--- config.mk ---
export PLATFORM = asap7
export DESIGN_NAME = dmux_delay_line_flat
export DESIGN_NICKNAME = d
export VERILOG_FILES = /design/src/rtl/dmux_delay_line_if.sv /design/src/rtl/dmux_delay_line.sv /design/src/flat_wrapper.sv
export SDC_FILE = /design/constraint.sdc
export NUM_CORES = 1
export LEC_CHECK = 0
export ABC_CLOCK_PERIOD_IN_PS = 585
export BUFFER_PORTS_ARGS = -buffer_cell BUFx2_ASAP7_75t_R
export CAP_MARGIN = 0
export CORE_MARGIN = 1.5
export CORE_UTILIZATION = 35
export CORNER = TC
export DETAILED_ROUTE_END_ITERATION = 10
export PLACE_DENSITY_LB_ADDON = 0.15
export SETUP_SLACK_MARGIN = 10.0
export SYNTH_ARGS = -nofsm -noshare
export SYNTH_HDL_FRONTEND = slang
export SYNTH_SLANG_ARGS = --single-unit
--- constraint.sdc ---
# times in ps, capacitances in fF
create_clock -name clk -period 585 [get_ports clk]
set_input_delay 58.5 -clock clk [delete_from_list [all_inputs] [get_ports clk]]
set_output_delay 58.5 -clock clk [all_outputs]
set_load 5 [all_outputs]
--- src/rtl/dmux_delay_line_if.sv ---
// rtl/dmux_delay_line_if.sv - input stream and routed outputs of dmux_delay_line
interface dmux_delay_line_if #(
    parameter int WIDTH = 1,
    parameter int CW    = 5
);
    logic             en;
    logic             flush;
    logic [WIDTH-1:0] din;
    logic             din_valid;
    logic             sel_in;
    logic [WIDTH-1:0] dout_0;
    logic             valid_0;
    logic [WIDTH-1:0] dout_1;
    logic             valid_1;
    logic [CW-1:0]    inflight;

    modport master (
        output en, flush, din, din_valid, sel_in,
        input  dout_0, valid_0, dout_1, valid_1, inflight
    );

    modport slave (
        input  en, flush, din, din_valid, sel_in,
        output dout_0, valid_0, dout_1, valid_1, inflight
    );
endinterface

--- src/rtl/dmux_delay_line.sv ---
// rtl/dmux_delay_line.sv - fixed-latency 1-to-2 routing delay line; option DMUX_ZERO_IDLE_EN
module dmux_delay_line #(
    parameter int WIDTH = 1,
    parameter int DEPTH = 4,
    parameter int CW    = 5
) (
    input logic              clk,
    input logic              rst,
    dmux_delay_line_if.slave bus
);
    localparam int NS = (DEPTH > 1) ? DEPTH - 1 : 1;

    logic             advance;
    logic             accept;
    logic             emit;
    logic             last_v;
    logic             last_sel;
    logic [WIDTH-1:0] last_data;

    assign advance = bus.en & ~bus.flush;
    assign accept  = advance & bus.din_valid;
    assign emit    = advance & last_v;

    generate
        if (DEPTH > 1) begin : g_stages
            logic [NS-1:0]    s_v;
            logic [NS-1:0]    s_sel;
            logic [WIDTH-1:0] s_data [NS];

            always_ff @(posedge clk) begin
                if (rst || bus.flush) begin
                    s_v <= '0;
                end else if (bus.en) begin
                    s_v[0] <= bus.din_valid;
                    for (int i = 1; i < NS; i++) begin
                        s_v[i] <= s_v[i-1];
                    end
                end
            end

            // sel is masked by din_valid so an undriven tag on an idle cycle never enters the pipe
            always_ff @(posedge clk) begin
                if (advance) begin
                    s_sel[0]  <= bus.din_valid & bus.sel_in;
                    s_data[0] <= bus.din;
                    for (int i = 1; i < NS; i++) begin
                        s_sel[i]  <= s_sel[i-1];
                        s_data[i] <= s_data[i-1];
                    end
                end
            end

            assign last_v    = s_v[NS-1];
            assign last_sel  = s_sel[NS-1];
            assign last_data = s_data[NS-1];
        end else begin : g_direct
            assign last_v    = bus.din_valid;
            assign last_sel  = bus.din_valid & bus.sel_in;
            assign last_data = bus.din;
        end
    endgenerate

    always_ff @(posedge clk) begin
        if (rst) begin
            bus.dout_0  <= '0;
            bus.dout_1  <= '0;
            bus.valid_0 <= 1'b0;
            bus.valid_1 <= 1'b0;
        end else begin
            bus.valid_0 <= emit & ~last_sel;
            bus.valid_1 <= emit & last_sel;
            if (emit && !last_sel) begin
                bus.dout_0 <= last_data;
            end
`ifdef DMUX_ZERO_IDLE_EN
            else begin
                bus.dout_0 <= '0;
            end
`endif
            if (emit && last_sel) begin
                bus.dout_1 <= last_data;
            end
`ifdef DMUX_ZERO_IDLE_EN
            else begin
                bus.dout_1 <= '0;
            end
`endif
        end
    end

    // With DEPTH=1 accept and emit always coincide, so the count stays at zero
    always_ff @(posedge clk) begin
        if (rst || bus.flush) begin
            bus.inflight <= '0;
        end else if (accept && !emit) begin
            bus.inflight <= bus.inflight + CW'(1);
        end else if (emit && !accept) begin
            bus.inflight <= bus.inflight - CW'(1);
        end
    end
endmodule

--- src/flat_wrapper.sv ---
// flat-port wrapper written by rule: the top's interface ports become plain ports
module dmux_delay_line_flat 
#(
    parameter int WIDTH = 1,
    parameter int DEPTH = 4,
    parameter int CW    = 5
)
  (clk, rst, bus_en, bus_flush, bus_din, bus_din_valid, bus_sel_in, bus_dout_0, bus_valid_0, bus_dout_1, bus_valid_1, bus_inflight);
  dmux_delay_line_if #(.WIDTH(WIDTH), .CW(CW)) bus_i ();
  input logic clk;
  input logic rst;
  input wire logic [$bits(bus_i.en)-1:0] bus_en;
  input wire logic [$bits(bus_i.flush)-1:0] bus_flush;
  input wire logic [$bits(bus_i.din)-1:0] bus_din;
  input wire logic [$bits(bus_i.din_valid)-1:0] bus_din_valid;
  input wire logic [$bits(bus_i.sel_in)-1:0] bus_sel_in;
  output wire logic [$bits(bus_i.dout_0)-1:0] bus_dout_0;
  output wire logic [$bits(bus_i.valid_0)-1:0] bus_valid_0;
  output wire logic [$bits(bus_i.dout_1)-1:0] bus_dout_1;
  output wire logic [$bits(bus_i.valid_1)-1:0] bus_valid_1;
  output wire logic [$bits(bus_i.inflight)-1:0] bus_inflight;
  assign bus_i.en = bus_en;
  assign bus_i.flush = bus_flush;
  assign bus_i.din = bus_din;
  assign bus_i.din_valid = bus_din_valid;
  assign bus_i.sel_in = bus_sel_in;
  assign bus_dout_0 = bus_i.dout_0;
  assign bus_valid_0 = bus_i.valid_0;
  assign bus_dout_1 = bus_i.dout_1;
  assign bus_valid_1 = bus_i.valid_1;
  assign bus_inflight = bus_i.inflight;
  dmux_delay_line #(.WIDTH(WIDTH), .DEPTH(DEPTH), .CW(CW)) u_core (.clk(clk), .rst(rst), .bus(bus_i));
endmodule
# After elaboration in Yosys (flattened, before gate mapping)
# Memories as Yosys holds them, arrays and structs flattened.
# Cells that the tools add are included.
# classes
n_addsub	2
muxes	4
bitwise_logic	8
n_reduce_logical	9
# ops
cell	count
5-bit two-way mux	2
1-bit AND	6
5-bit by 1-bit adder with 5-bit output, second input constant	1
5-bit by 1-bit subtractor with 5-bit output, second input constant	1
1-bit logical AND	4
1-bit zero test	3
1-bit two-way mux	2
1-bit NOT	2
2-bit nonzero test	1
1-bit logical OR	1
# word_totals
regBits	15
mem_bits_rw	3
input_bits	7
output_inout_bits	9
wordCells	31
n_memories	1
# memory_table
memory	words	width	rd	rd_clocked_by_memory_dff	write_ports	line_no	text
u_core.g_stages.s_data	3	1	3	0	3	dmux_delay_line.sv:28	logic [WIDTH-1:0] s_data [NS];

# Longest topological paths before layout
# Gate-level depths: netlist (run 1).
# depth
word_depth	7
ltp_mapped	9

# Worst setup path after synthesis (run 1)
# Ideal clock, no wire load.
# synth_path
kind	register -> register
from	reg u_core.g_stages.s_v[2]
to	reg, netlist name u_core.bus.inflight[3]
setup_time_ps	18.7
arrival_time_ps	309.9
slack_ps	256.4
stages_incl_launch_ff	10
path_cell_list	DFFHQNx1 -> AND2x4 -> AND3x1 -> INVx1 -> FAx1 -> FAx1 -> INVx1 -> AND4x1 -> OA21x2 -> OA21x2
# synth_between
elab_chain_cells	4
# synth_lines
item	line_no	text
start, declared	dmux_delay_line.sv:26	logic [NS-1:0] s_v;
start signal, assigned by index	dmux_delay_line.sv:36	s_v[i] <= s_v[i-1];
1-bit AND (*)	dmux_delay_line.sv:22	assign emit = advance & last_v;
1-bit zero test	dmux_delay_line.sv:95	end else if (accept && !emit) begin
1-bit logical AND	dmux_delay_line.sv:95	
5-bit two-way mux or 2-bit nonzero test (tied branches)	--	
# Mark *: on every way between the ends. The rest lies on a longest branch, timed or not.
# A chain may end at the register's enable or synchronous reset.

# Worst setup path in the final report (run 1)
# layout_path
from	reg u_core.g_stages.s_v[2]
to	reg, netlist name u_core.bus.inflight[3]
# layout_between
elab_chain_cells	4
# layout_lines
item	line_no
1-bit AND (*)	dmux_delay_line.sv:22
1-bit zero test	dmux_delay_line.sv:95
1-bit logical AND	dmux_delay_line.sv:95
5-bit two-way mux or 2-bit nonzero test (tied branches)	--
# Marks and branches as above.

==> results of run 1 <==
## power by group
group	switching, mW	internal (mW)
logic	0.00572	0.00450
registers	0.00186	0.0395
clock network	0.0116	0.00842
## state kept, by name, indices dropped and copies added (netlist names)
name,cells
u_core.bus.valid_1,1
u_core.bus.dout_0,1
u_core.g_stages.s_sel,3
u_core.bus.dout_1,1
u_core.g_stages.s_v,3
u_core.bus.inflight,5
u_core.bus.valid_0,1
u_core.g_stages.s_data,3
## final cells by class
cell class	instances	area [um2]
inverter	18	0.831
multi-input combinational	55	6.18
timing repair buffer	15	1.09
tap	42	1.22
sequential	18	5.25
clock buffer	4	0.335
fill	192	18.8
## cells in the mapped netlist
| cell type | number | area, um2 |
|---|---|---|
| DFFHQNx1 | 18 | 5.25 |
| INVx1 | 17 | 0.744 |
| NAND2x1 | 9 | 0.787 |
| OA211x2 | 6 | 0.700 |
| NOR2x1 | 5 | 0.437 |
| AND3x1 | 4 | 0.350 |
| AND4x1 | 4 | 0.408 |
| OA21x2 | 4 | 0.408 |
| AO21x1 | 3 | 0.262 |
| OR3x1 | 3 | 0.262 |
| AND2x2 | 2 | 0.175 |
| AND2x4 | 2 | 0.292 |
| AOI211x1 | 2 | 0.350 |
| AOI21x1 | 2 | 0.233 |
| FAx1 | 2 | 0.408 |
| NOR3x1 | 2 | 0.321 |
| AO31x2 | 1 | 0.233 |
| AO32x1 | 1 | 0.117 |
| BUFx2 | 1 | 0.0729 |
| BUFx3 | 1 | 0.0875 |
| INVx4 | 1 | 0.0875 |
| NAND2x2 | 1 | 0.146 |
| OAI21x1 | 1 | 0.117 |
| XNOR2x1 | 1 | 0.175 |
## layer usage
layer / up-vias / part of all wire (%) / wire, um / global-route usage (%)
M7: - / 0 / 0 / 0
M6: 0 / 0 / 0 / 0
M5: 0 / 3.2 / 6 / 1.62
M4: 9 / 6.9 / 13 / 1.35
M3: 32 / 43 / 81 / 5.38
M2: 430 / 46 / 87 / 7.44
M1: 334 / - / - / -
## cell usage in the layout (no fill, tap or decap)
cell      instances
AND2x2            2
AND2x4            2
AND3x1            4
AND4x1            4
AO21x1            3
AO31x2            1
AO32x1            1
AOI211x1          2
AOI21x1           2
BUFx2            18
BUFx4f            1
DFFHQNx1         18
FAx1              2
INVx1            17
INVx4             1
NAND2x1           9
NAND2x2           1
NOR2x1            5
NOR3x1            2
OA211x2           6
OA21x2            4
OAI21x1           1
OR3x1             3
XNOR2x1           1
## cell families after synthesis
| logic type | after synthesis | synth area share [%] |
|---|---|---|
| adders and majority gates | 2 | 3.29 |
| DFF | 18 | 42.3 |
| and+or+nand+nor | 32 | 25.6 |
| xor gates and xnor gates | 1 | 1.41 |
| AOI/OAI and AO/OA | 20 | 19.5 |
| buffers and inverters | 20 | 7.98 |
## worst max-delay path, cell delays in order, from the launching register on
cell	delay, ps
DFFHQNx1	74
AND2x4	29
AND3x1	34
INVx1	16
FAx1	44
FAx1	38
INVx1	16
AND4x1	37
OA21x2	24
OA21x2	20
## how the worst max path moves through the flow
| stage | startpoint | end | slack [ps] | cells past startpoint |
|---|---|---|---|---|
| after detailed placement | bus_en | u_core.bus.inflight[3]$_SDFFE_PP0P_ | 230 | 9 |
| after global routing | u_core.g_stages.s_v[2]$_SDFFE_PP0P_ | u_core.bus.inflight[3]$_SDFFE_PP0P_ | 233 | 9 |
| after floorplan | u_core.g_stages.s_v[2]$_SDFFE_PP0P_ | u_core.bus.inflight[3]$_SDFFE_PP0P_ | 256 | 9 |
| final | u_core.g_stages.s_v[2]$_SDFFE_PP0P_ | u_core.bus.inflight[3]$_SDFFE_PP0P_ | 241 | 9 |
| after CTS | u_core.g_stages.s_v[2]$_SDFFE_PP0P_ | u_core.bus.inflight[3]$_SDFFE_PP0P_ | 242 | 9 |
| after global placement | bus_en | u_core.bus.inflight[3]$_SDFFE_PP0P_ | 236 | 9 |
## metrics by stage
step / utilization, % / instance area [um2] / worst slack, ps
floorplan: - / 12.4 / 256
global placement: 43.3 / 14.6 / 236
detailed placement: 43.3 / 14.6 / 230
CTS: 44.3 / 14.9 / 242
global route: 44.3 / 14.9 / 233
finish: 44.3 / 14.9 / 241
==> flow_metrics.py, run 1 <==
metrics = {
    "floorplan": {
        "row_count": 21,
        "initial_utilization_pct": 36.9,
        "die_h_um": 8.96,
        "die_x_um": 8.96,
        "die_area_um2": 80.2,
        "core_um2": 33.7,
        "io_pins": 16,
    },
    "sta": {
        "setup_viol": 0,
        "timing.setup.tns_ps": 0,
        "final_hold_viol_count": 0,
        "slew_headroom_pct": 75.7,
        "tightest_slew_ps": 77.8,
        "finalCriticalPeriod_ps": 344,
        "rsz0062_at_grt": "no",
        "drv_slew": 0,
        "clock_skew_ps": 3.43,
        "fmax_mhz": 2900,
        "finalCritPeriodShare_pct": 58.9,
        "whs_ps": 28.5,
    },
    "clocking": {
        "cts_root_buf": "BUFx2",
        "postCtsSetupRepairBufs": 0,
        "cts.sinks": 18,
        "clk_path_buf_depth": 2,
        "cts_tree": "done",
        "cts_resized": 0,
        "cts.hold.buffers_added": 0,
        "numCtsBuffers": 3,
        "cts-htree-levels": 1,
        "clk-insertion-delay-late_ps": 45,
        "clk_pin_slew_ps": 32,
    },
    "synth": {
        "synth-seq-cells": 18,
        "yosys_warnings": 2,
        "syn_area_um2": 12.4,
        "synth_nets": 102,
        "syn_inst": 93,
        "avgSynthCellArea_um2": 0.134,
        "synth_cell_types": 24,
        "ys_seq_area_share_pct": 42.3,
    },
    "finish": {
        "drive_gt1_share_pct": 32.7,
        "nets": 120,
        "areaGrowthSynthToFinish_pct": 20.1,
        "fin_cells": 152,
        "diodes": 0,
    },
    "setup_path": {
        "worstSetupPathType": "reg2reg",
        "end_kind": "flop",
        "critPathMaxFanout": 5,
        "worst-r2r-cell-count": 9,
        "worstPathRequired_ps": 619,
        "worstSetupStartpointType": "flop",
        "r2r-start": "u_core.g_stages.s_v[2]$_SDFFE_PP0P_",
        "reg2reg_to": "u_core.bus.inflight[3]$_SDFFE_PP0P_",
        "regToRegSetupSlack_ps": 241,
        "critical_path_arrival_ps": 379,
    },
    "global_route": {
        "globalRouteOverflowTotal": 0,
        "grt_max_degree": 16,
        "grt_pass1_wl_um": 319,
        "grt_pass1_vias": 731,
        "track_usage_pct": 3.19,
    },
    "power_and_ir_drop": {
        "p_total_mw": 0.0716,
        "power_density_mw_per_mm2": 4800,
        "vdd.ir_drop.worst_mv": 1.12,
        "power_leakage_nw": 12.3,
    },
    "min_path": {
        "holdPathStages": 2,
        "min_to": "u_core.bus.dout_1$_SDFFE_PP0P_",
        "hold_class": "in2reg",
        "hp-start": "rst",
    },
    "routing": {
        "wirelength_um": 189,
        "wl_per_cell_um": 1.24,
        "avgViaCountPerCell": 5.30,
        "drc": 0,
        "vias": 805,
        "ant_nets": 0,
        "first_iter_violations": 22,
        "firstDrtPassIters": 2,
    },
    "outcome": {
        "status": "finished, final reports clean",
    },
    "run": {
        "max_cap_violations": 0,
    },
    "placement": {
        "port_buffers": 15,
        "dp_hpwl_um": 147,
        "gp_congestion": 0.465,
        "dp_cells": 148,
    },
}
No activity file was read; power rests on OpenSTA's default activity.
==> inputs of run 2 (changes only) <==
- ABC_CLOCK_PERIOD_IN_PS: 585 -> 280
- clock period: 585 -> 280 ps (I/O delays scaled with it)
==> flow_metrics.py, run 2 (same netlist as run 1, synthesis figures left out) <==
metrics = {
    "setup_path": {
        "worst-r2r-cell-count": 9,
        "worstSetupPathType": "reg2reg",
        "worstSetupStartpointType": "flop",
        "critPathMaxFanout": 2,
        "end_kind": "flop",
        "reg2reg_to": "u_core.bus.inflight[3]$_SDFFE_PP0P_",
        "critical_path_arrival_ps": 327,
        "worstPathRequired_ps": 318,
        "regToRegSetupSlack_ps": -8,
        "crit_start": "u_core.g_stages.s_v[2]$_SDFFE_PP0P_",
        "r2r-start": "u_core.g_stages.s_v[2]$_SDFFE_PP0P_",
        "endpoint": "u_core.bus.inflight[3]$_SDFFE_PP0P_",
    },
    "finish": {
        "regMostFlops": "u_core.bus.inflight",
        "drive_gt1_share_pct": 39.5,
        "layout_common_cells": "BUFx2, DFFHQNx1, INVx1",
        "nets": 129,
        "multi_input_area_um2": 6.30,
        "areaGrowthSynthToFinish_pct": 27.3,
        "filler_cell_count": 198,
        "diodes": 0,
        "utilization_pct": 47.0,
        "final_common_cell": "BUFx2",
        "fin_cells": 161,
        "register_area_um2": 5.25,
        "largest_reg_flops": 5,
    },
    "routing": {
        "wl_per_cell_um": 1.24,
        "vias": 858,
        "wirelength_um": 199,
        "avgViaCountPerCell": 5.33,
        "drc": 0,
        "first_iter_violations": 0,
        "ant_nets": 0,
        "firstDrtPassIters": 1,
    },
    "global_route": {
        "track_usage_pct": 3.25,
        "grt_max_degree": 15,
        "grtUsagem4_pct": 1.61,
        "grtUsagem2_pct": 7.15,
        "globalRouteOverflowTotal": 0,
        "grt_pass1_wl_um": 335,
        "grt_use_m3_pct": 5.86,
        "busiest_layer": "M2",
        "grt_pass1_vias": 829,
    },
    "power_and_ir_drop": {
        "vdd.ir_drop.worst_mv": 2.01,
        "clockPowerShare_pct": 27.5,
        "power_density_mw_per_mm2": 9660,
        "p_sw_mw": 0.0410,
        "comb_power_share_pct": 16.0,
        "power_frac_seq_pct": 56.5,
        "p_int_mw": 0.112,
        "power_leakage_nw": 13.6,
        "p_sw_share_pct": 26.8,
    },
    "clocking": {
        "numCtsBuffers": 3,
        "cts-htree-levels": 1,
        "clk_path_buf_depth": 2,
        "clk_pin_slew_ps": 33,
        "clk-insertion-delay-late_ps": 45,
        "cts.sinks": 18,
        "cts_root_buf": "BUFx2",
        "cts_tree": "done",
    },
    "sta": {
        "final_hold_viol_count": 0,
        "setup_viol": 1,
        "whs_ps": 10.9,
        "layout_setup_ws_ps": -8.35,
        "rsz0062_at_grt": "yes",
        "tightest_slew_ps": 58.2,
        "finalCritPeriodShare_pct": 103,
        "finalCriticalPeriod_ps": 288,
        "clock_skew_ps": 3.22,
        "timing.setup.tns_ps": -8.35,
        "drv_slew": 0,
        "fmax_mhz": 3470,
        "slew_headroom_pct": 81.8,
    },
    "outcome": {
        "status": "complete, but fails checks",
        "violations": "setup timing",
    },
    "placement": {
        "gp_congestion": 0.478,
        "dp_hpwl_um": 161,
        "dp_cells": 154,
        "port_buffers": 15,
    },
    "floorplan": {
        "row_count": 21,
        "die_x_um": 8.96,
        "initial_utilization_pct": 36.9,
        "core_um2": 33.7,
        "io_pins": 16,
        "die_area_um2": 80.2,
        "die_h_um": 8.96,
    },
    "min_path": {
        "hold_class": "in2reg",
    },
    "run": {
        "max_cap_violations": 0,
    },
}
run 2: cell types whose count changed in the layout (fill, tap and decap cells not counted):
cell | previous run | this run
INVx1 | 17 | 16
BUFx2 | 18 | 20
INVx3 | 0 | 1
AND3x4 | 0 | 1
BUFx3 | 0 | 7
AND3x1 | 4 | 3
run 2: power by group through the flow:
stage | Clock (mW) | Combinational (mW) | Sequential, mW
after CTS | 0.0427 | 0.0247 | 0.0864
after global placement | 0 | 0.0235 | 0.0897
final | 0.0420 | 0.0245 | 0.0863
after global routing | 0.0443 | 0.0257 | 0.0866
after floorplan | 0 | 0.0181 | 0.0895
after detailed placement | 0 | 0.0237 | 0.0897
run 2: stage by stage:
stage	cell area (um2)	total power, mW	setup slack [ps]
floorplan	12.6	0.108	-41.0
global placement	15.3	0.113	-17.0
detailed placement	15.3	0.113	-22.9
CTS	15.8	0.154	-7.78
global route	15.8	0.157	-18.4
finish	15.8	0.153	-8.35
run 2: timing repair:
| item | CTS | global route |
|---|---|---|
| endpoints found under the hold margin | 4 | 0 |
| setup buffers | 2 | 1 |
| resized for setup | 0 | 0 |
| hold buffers | 2 | 0 |
| pin swaps | 4 | 0 |
| setup endpoints to repair | 3 | 3 |
run 2: layer usage:
metal	routed length (um)	vias up
M1	-	354
M2	83	456
M3	89	33
M7	0	-
M6	0	0
M5	9	0
M4	16	15
run 2: cell type report:
type / count / share of cell area (%)
Timing Repair Buffer: 24 / 11.7
Clock buffer: 4 / 2.12
Tap cell: 42 / 7.74
Multi-Input combinational cell: 55 / 39.8
Sequential cell: 18 / 33.2
Inverter: 18 / 5.44
run 2: worst min path at each step:
stage / from / to / depth (start not counted)
floorplan: bus_din / u_core.g_stages.s_data[0][0]$_DFFE_PP_ / 1
global placement: u_core.g_stages.s_data[0][1]$_DFFE_PP_ / u_core.g_stages.s_data[0][1]$_DFFE_PP_ / 1
detailed placement: u_core.g_stages.s_data[0][1]$_DFFE_PP_ / u_core.g_stages.s_data[0][1]$_DFFE_PP_ / 1
CTS: bus_sel_in / u_core.g_stages.s_sel[0]$_DFFE_PP_ / 3
global route: bus_sel_in / u_core.g_stages.s_sel[0]$_DFFE_PP_ / 3
finish: bus_sel_in / u_core.g_stages.s_sel[0]$_DFFE_PP_ / 3
run 2: worst max-delay path, stage by stage, from the launching register on:
cell and delay [ps]:
DFFHQNx1 61, AND2x4 24, AND3x4 26, INVx3 7
FAx1 31, FAx1 35, INVx1 15, AND4x1 36
OA21x2 24, OA21x2 20
==> inputs of run 3 (changes only) <==
- MAX_ROUTING_LAYER: unset -> M5
==> flow_metrics.py, run 3 (same netlist as run 1, synthesis figures left out) <==
metrics = {
    "outcome": {
        "status": "complete, but fails checks",
        "violations": "setup timing",
    },
    "placement": {
        "pre_cts_ws_ps": -23.1,
        "postPlaceCellArea_um2": 15.3,
        "dp_cells": 154,
        "dp_hpwl_um": 163,
        "port_buffers": 15,
        "gp_congestion": 0.524,
    },
    "sta": {
        "drv_slew": 0,
        "layout_setup_ws_ps": -8.83,
        "whs_ps": 10.8,
        "tightest_slew_ps": 59.1,
        "slew_headroom_pct": 81.5,
        "fmax_mhz": 3460,
        "finalCriticalPeriod_ps": 289,
        "rsz0062_at_grt": "yes",
        "finalCritPeriodShare_pct": 103,
        "final_hold_viol_count": 0,
        "setup_viol": 1,
        "clock_skew_ps": 3.12,
        "timing.setup.tns_ps": -8.83,
    },
    "routing": {
        "wirelength_um": 201,
        "wl_per_cell_um": 1.25,
        "avgViaCountPerCell": 5.16,
        "first_iter_violations": 20,
        "ant_nets": 0,
        "vias": 830,
        "firstDrtPassIters": 2,
        "drc": 0,
    },
    "run": {
        "max_cap_violations": 0,
    },
    "finish": {
        "drive_gt1_share_pct": 39.5,
        "areaGrowthSynthToFinish_pct": 27.3,
        "finalInstanceArea_um2": 15.8,
        "diodes": 0,
        "nets": 129,
        "largest_reg_flops": 5,
        "final_common_cell": "BUFx2",
        "utilization_pct": 47.0,
        "regMostFlops": "u_core.bus.inflight",
        "fin_cells": 161,
        "layout_common_cells": "BUFx2, DFFHQNx1, INVx1",
    },
    "setup_path": {
        "worstSetupPathType": "reg2reg",
        "critical_path_arrival_ps": 327,
        "end_kind": "flop",
        "cp_num_buf_inv": 2,
        "worstSetupStartpointType": "flop",
        "slowest_delay_ps": 61,
        "worstPathRequired_ps": 318,
        "crit_chain": "AND2x4 > AND3x4 > INVx3 > FAx1 > FAx1 > INVx1 > AND4x1 > OA21x2 > OA21x2",
        "cp_slowest_cell": "DFFHQNx1",
        "critPathMaxFanout": 2,
        "path_delay_family": "simple AND/OR/NAND/NOR gates",
    },
    "clocking": {
        "cts_tree": "done",
        "cts.sinks": 18,
        "clk_path_buf_depth": 2,
        "cts-htree-levels": 1,
        "cts_resized": 0,
        "clk-insertion-delay-late_ps": 45,
        "cts_root_buf": "BUFx2",
        "clk_pin_slew_ps": 31,
        "numCtsBuffers": 3,
    },
    "floorplan": {
        "die_area_um2": 80.2,
        "io_pins": 16,
        "initial_utilization_pct": 36.9,
        "core_um2": 33.7,
        "die_h_um": 8.96,
        "die_x_um": 8.96,
        "row_count": 21,
    },
    "global_route": {
        "grt_pass1_vias": 818,
        "grt_max_degree": 15,
        "grt_use_m3_pct": 6.14,
        "globalRouteOverflowTotal": 0,
        "busiest_layer": "M2",
        "grt_pass1_wl_um": 343,
        "grtUsagem2_pct": 7.76,
        "track_usage_pct": 4.39,
        "grtUsagem4_pct": 1.35,
    },
    "min_path": {
        "hold_class": "in2reg",
    },
    "power_and_ir_drop": {
        "power_density_mw_per_mm2": 9620,
        "power_leakage_nw": 13.6,
        "p_total_mw": 0.152,
        "vdd.ir_drop.worst_mv": 1.95,
    },
}
[run 3: cell counts in the layout (fill, tap and decap cells not counted)]
Identical to the previous run, type by type.
[run 3: report_power, final]
group	total, mW	switching (mW)	internal (mW)	leakage (nW)
clock network	0.0413	0.0238	0.0176	0.341
logic	0.0245	0.0128	0.0117	9.23
registers	0.0863	0.00371	0.0826	4.01
total	0.152	0.0403	0.112	13.6
[run 3: path summary, 6_finish.rpt]
path	start	endpoint	slack [ps]	cells past startpoint
hold / removal	bus_sel_in	u_core.g_stages.s_sel[0]$_DFFE_PP_	11	3
setup reg to reg	u_core.g_stages.s_v[2]$_SDFFE_PP0P_	u_core.bus.inflight[3]$_SDFFE_PP0P_	-9	9
setup / recovery	u_core.g_stages.s_v[2]$_SDFFE_PP0P_	u_core.bus.inflight[3]$_SDFFE_PP0P_	-9	9
hold reg to reg	u_core.g_stages.s_data[0][1]$_DFFE_PP_	u_core.g_stages.s_data[0][1]$_DFFE_PP_	51	1
[run 3: cell type report]
class,count,area [um2]
Fill cell,189,17.9
Multi-Input combinational cell,55,6.30
Inverter,18,0.860
Clock buffer,4,0.335
Tap cell,42,1.22
Sequential cell,18,5.25
Timing Repair Buffer,24,1.85
[run 3: timing repair]
action,CTS,global route
endpoints found under the setup margin,3,3
gates cloned,0,0
pin swaps,4,0
hold buffers,2,0
setup buffers,2,1
endpoints found under the hold margin,4,0
[run 3: routing by layer]
| layer | vias up | routed length (um) |
|---|---|---|
| M1 | 353 | - |
| M2 | 435 | 88 |
| M3 | 32 | 99 |
| M4 | 10 | 7 |
| M5 | 0 | 5 |
| M6 | 0 | 0 |
| M7 | - | 0 |
[run 3: worst register-to-register path, stage delays in order (launching register included)]
cell and delay [ps]:
DFFHQNx1 61, AND2x4 24, AND3x4 26, INVx3 7, FAx1 32, FAx1 35
INVx1 15, AND4x1 35, OA21x2 24, OA21x2 20
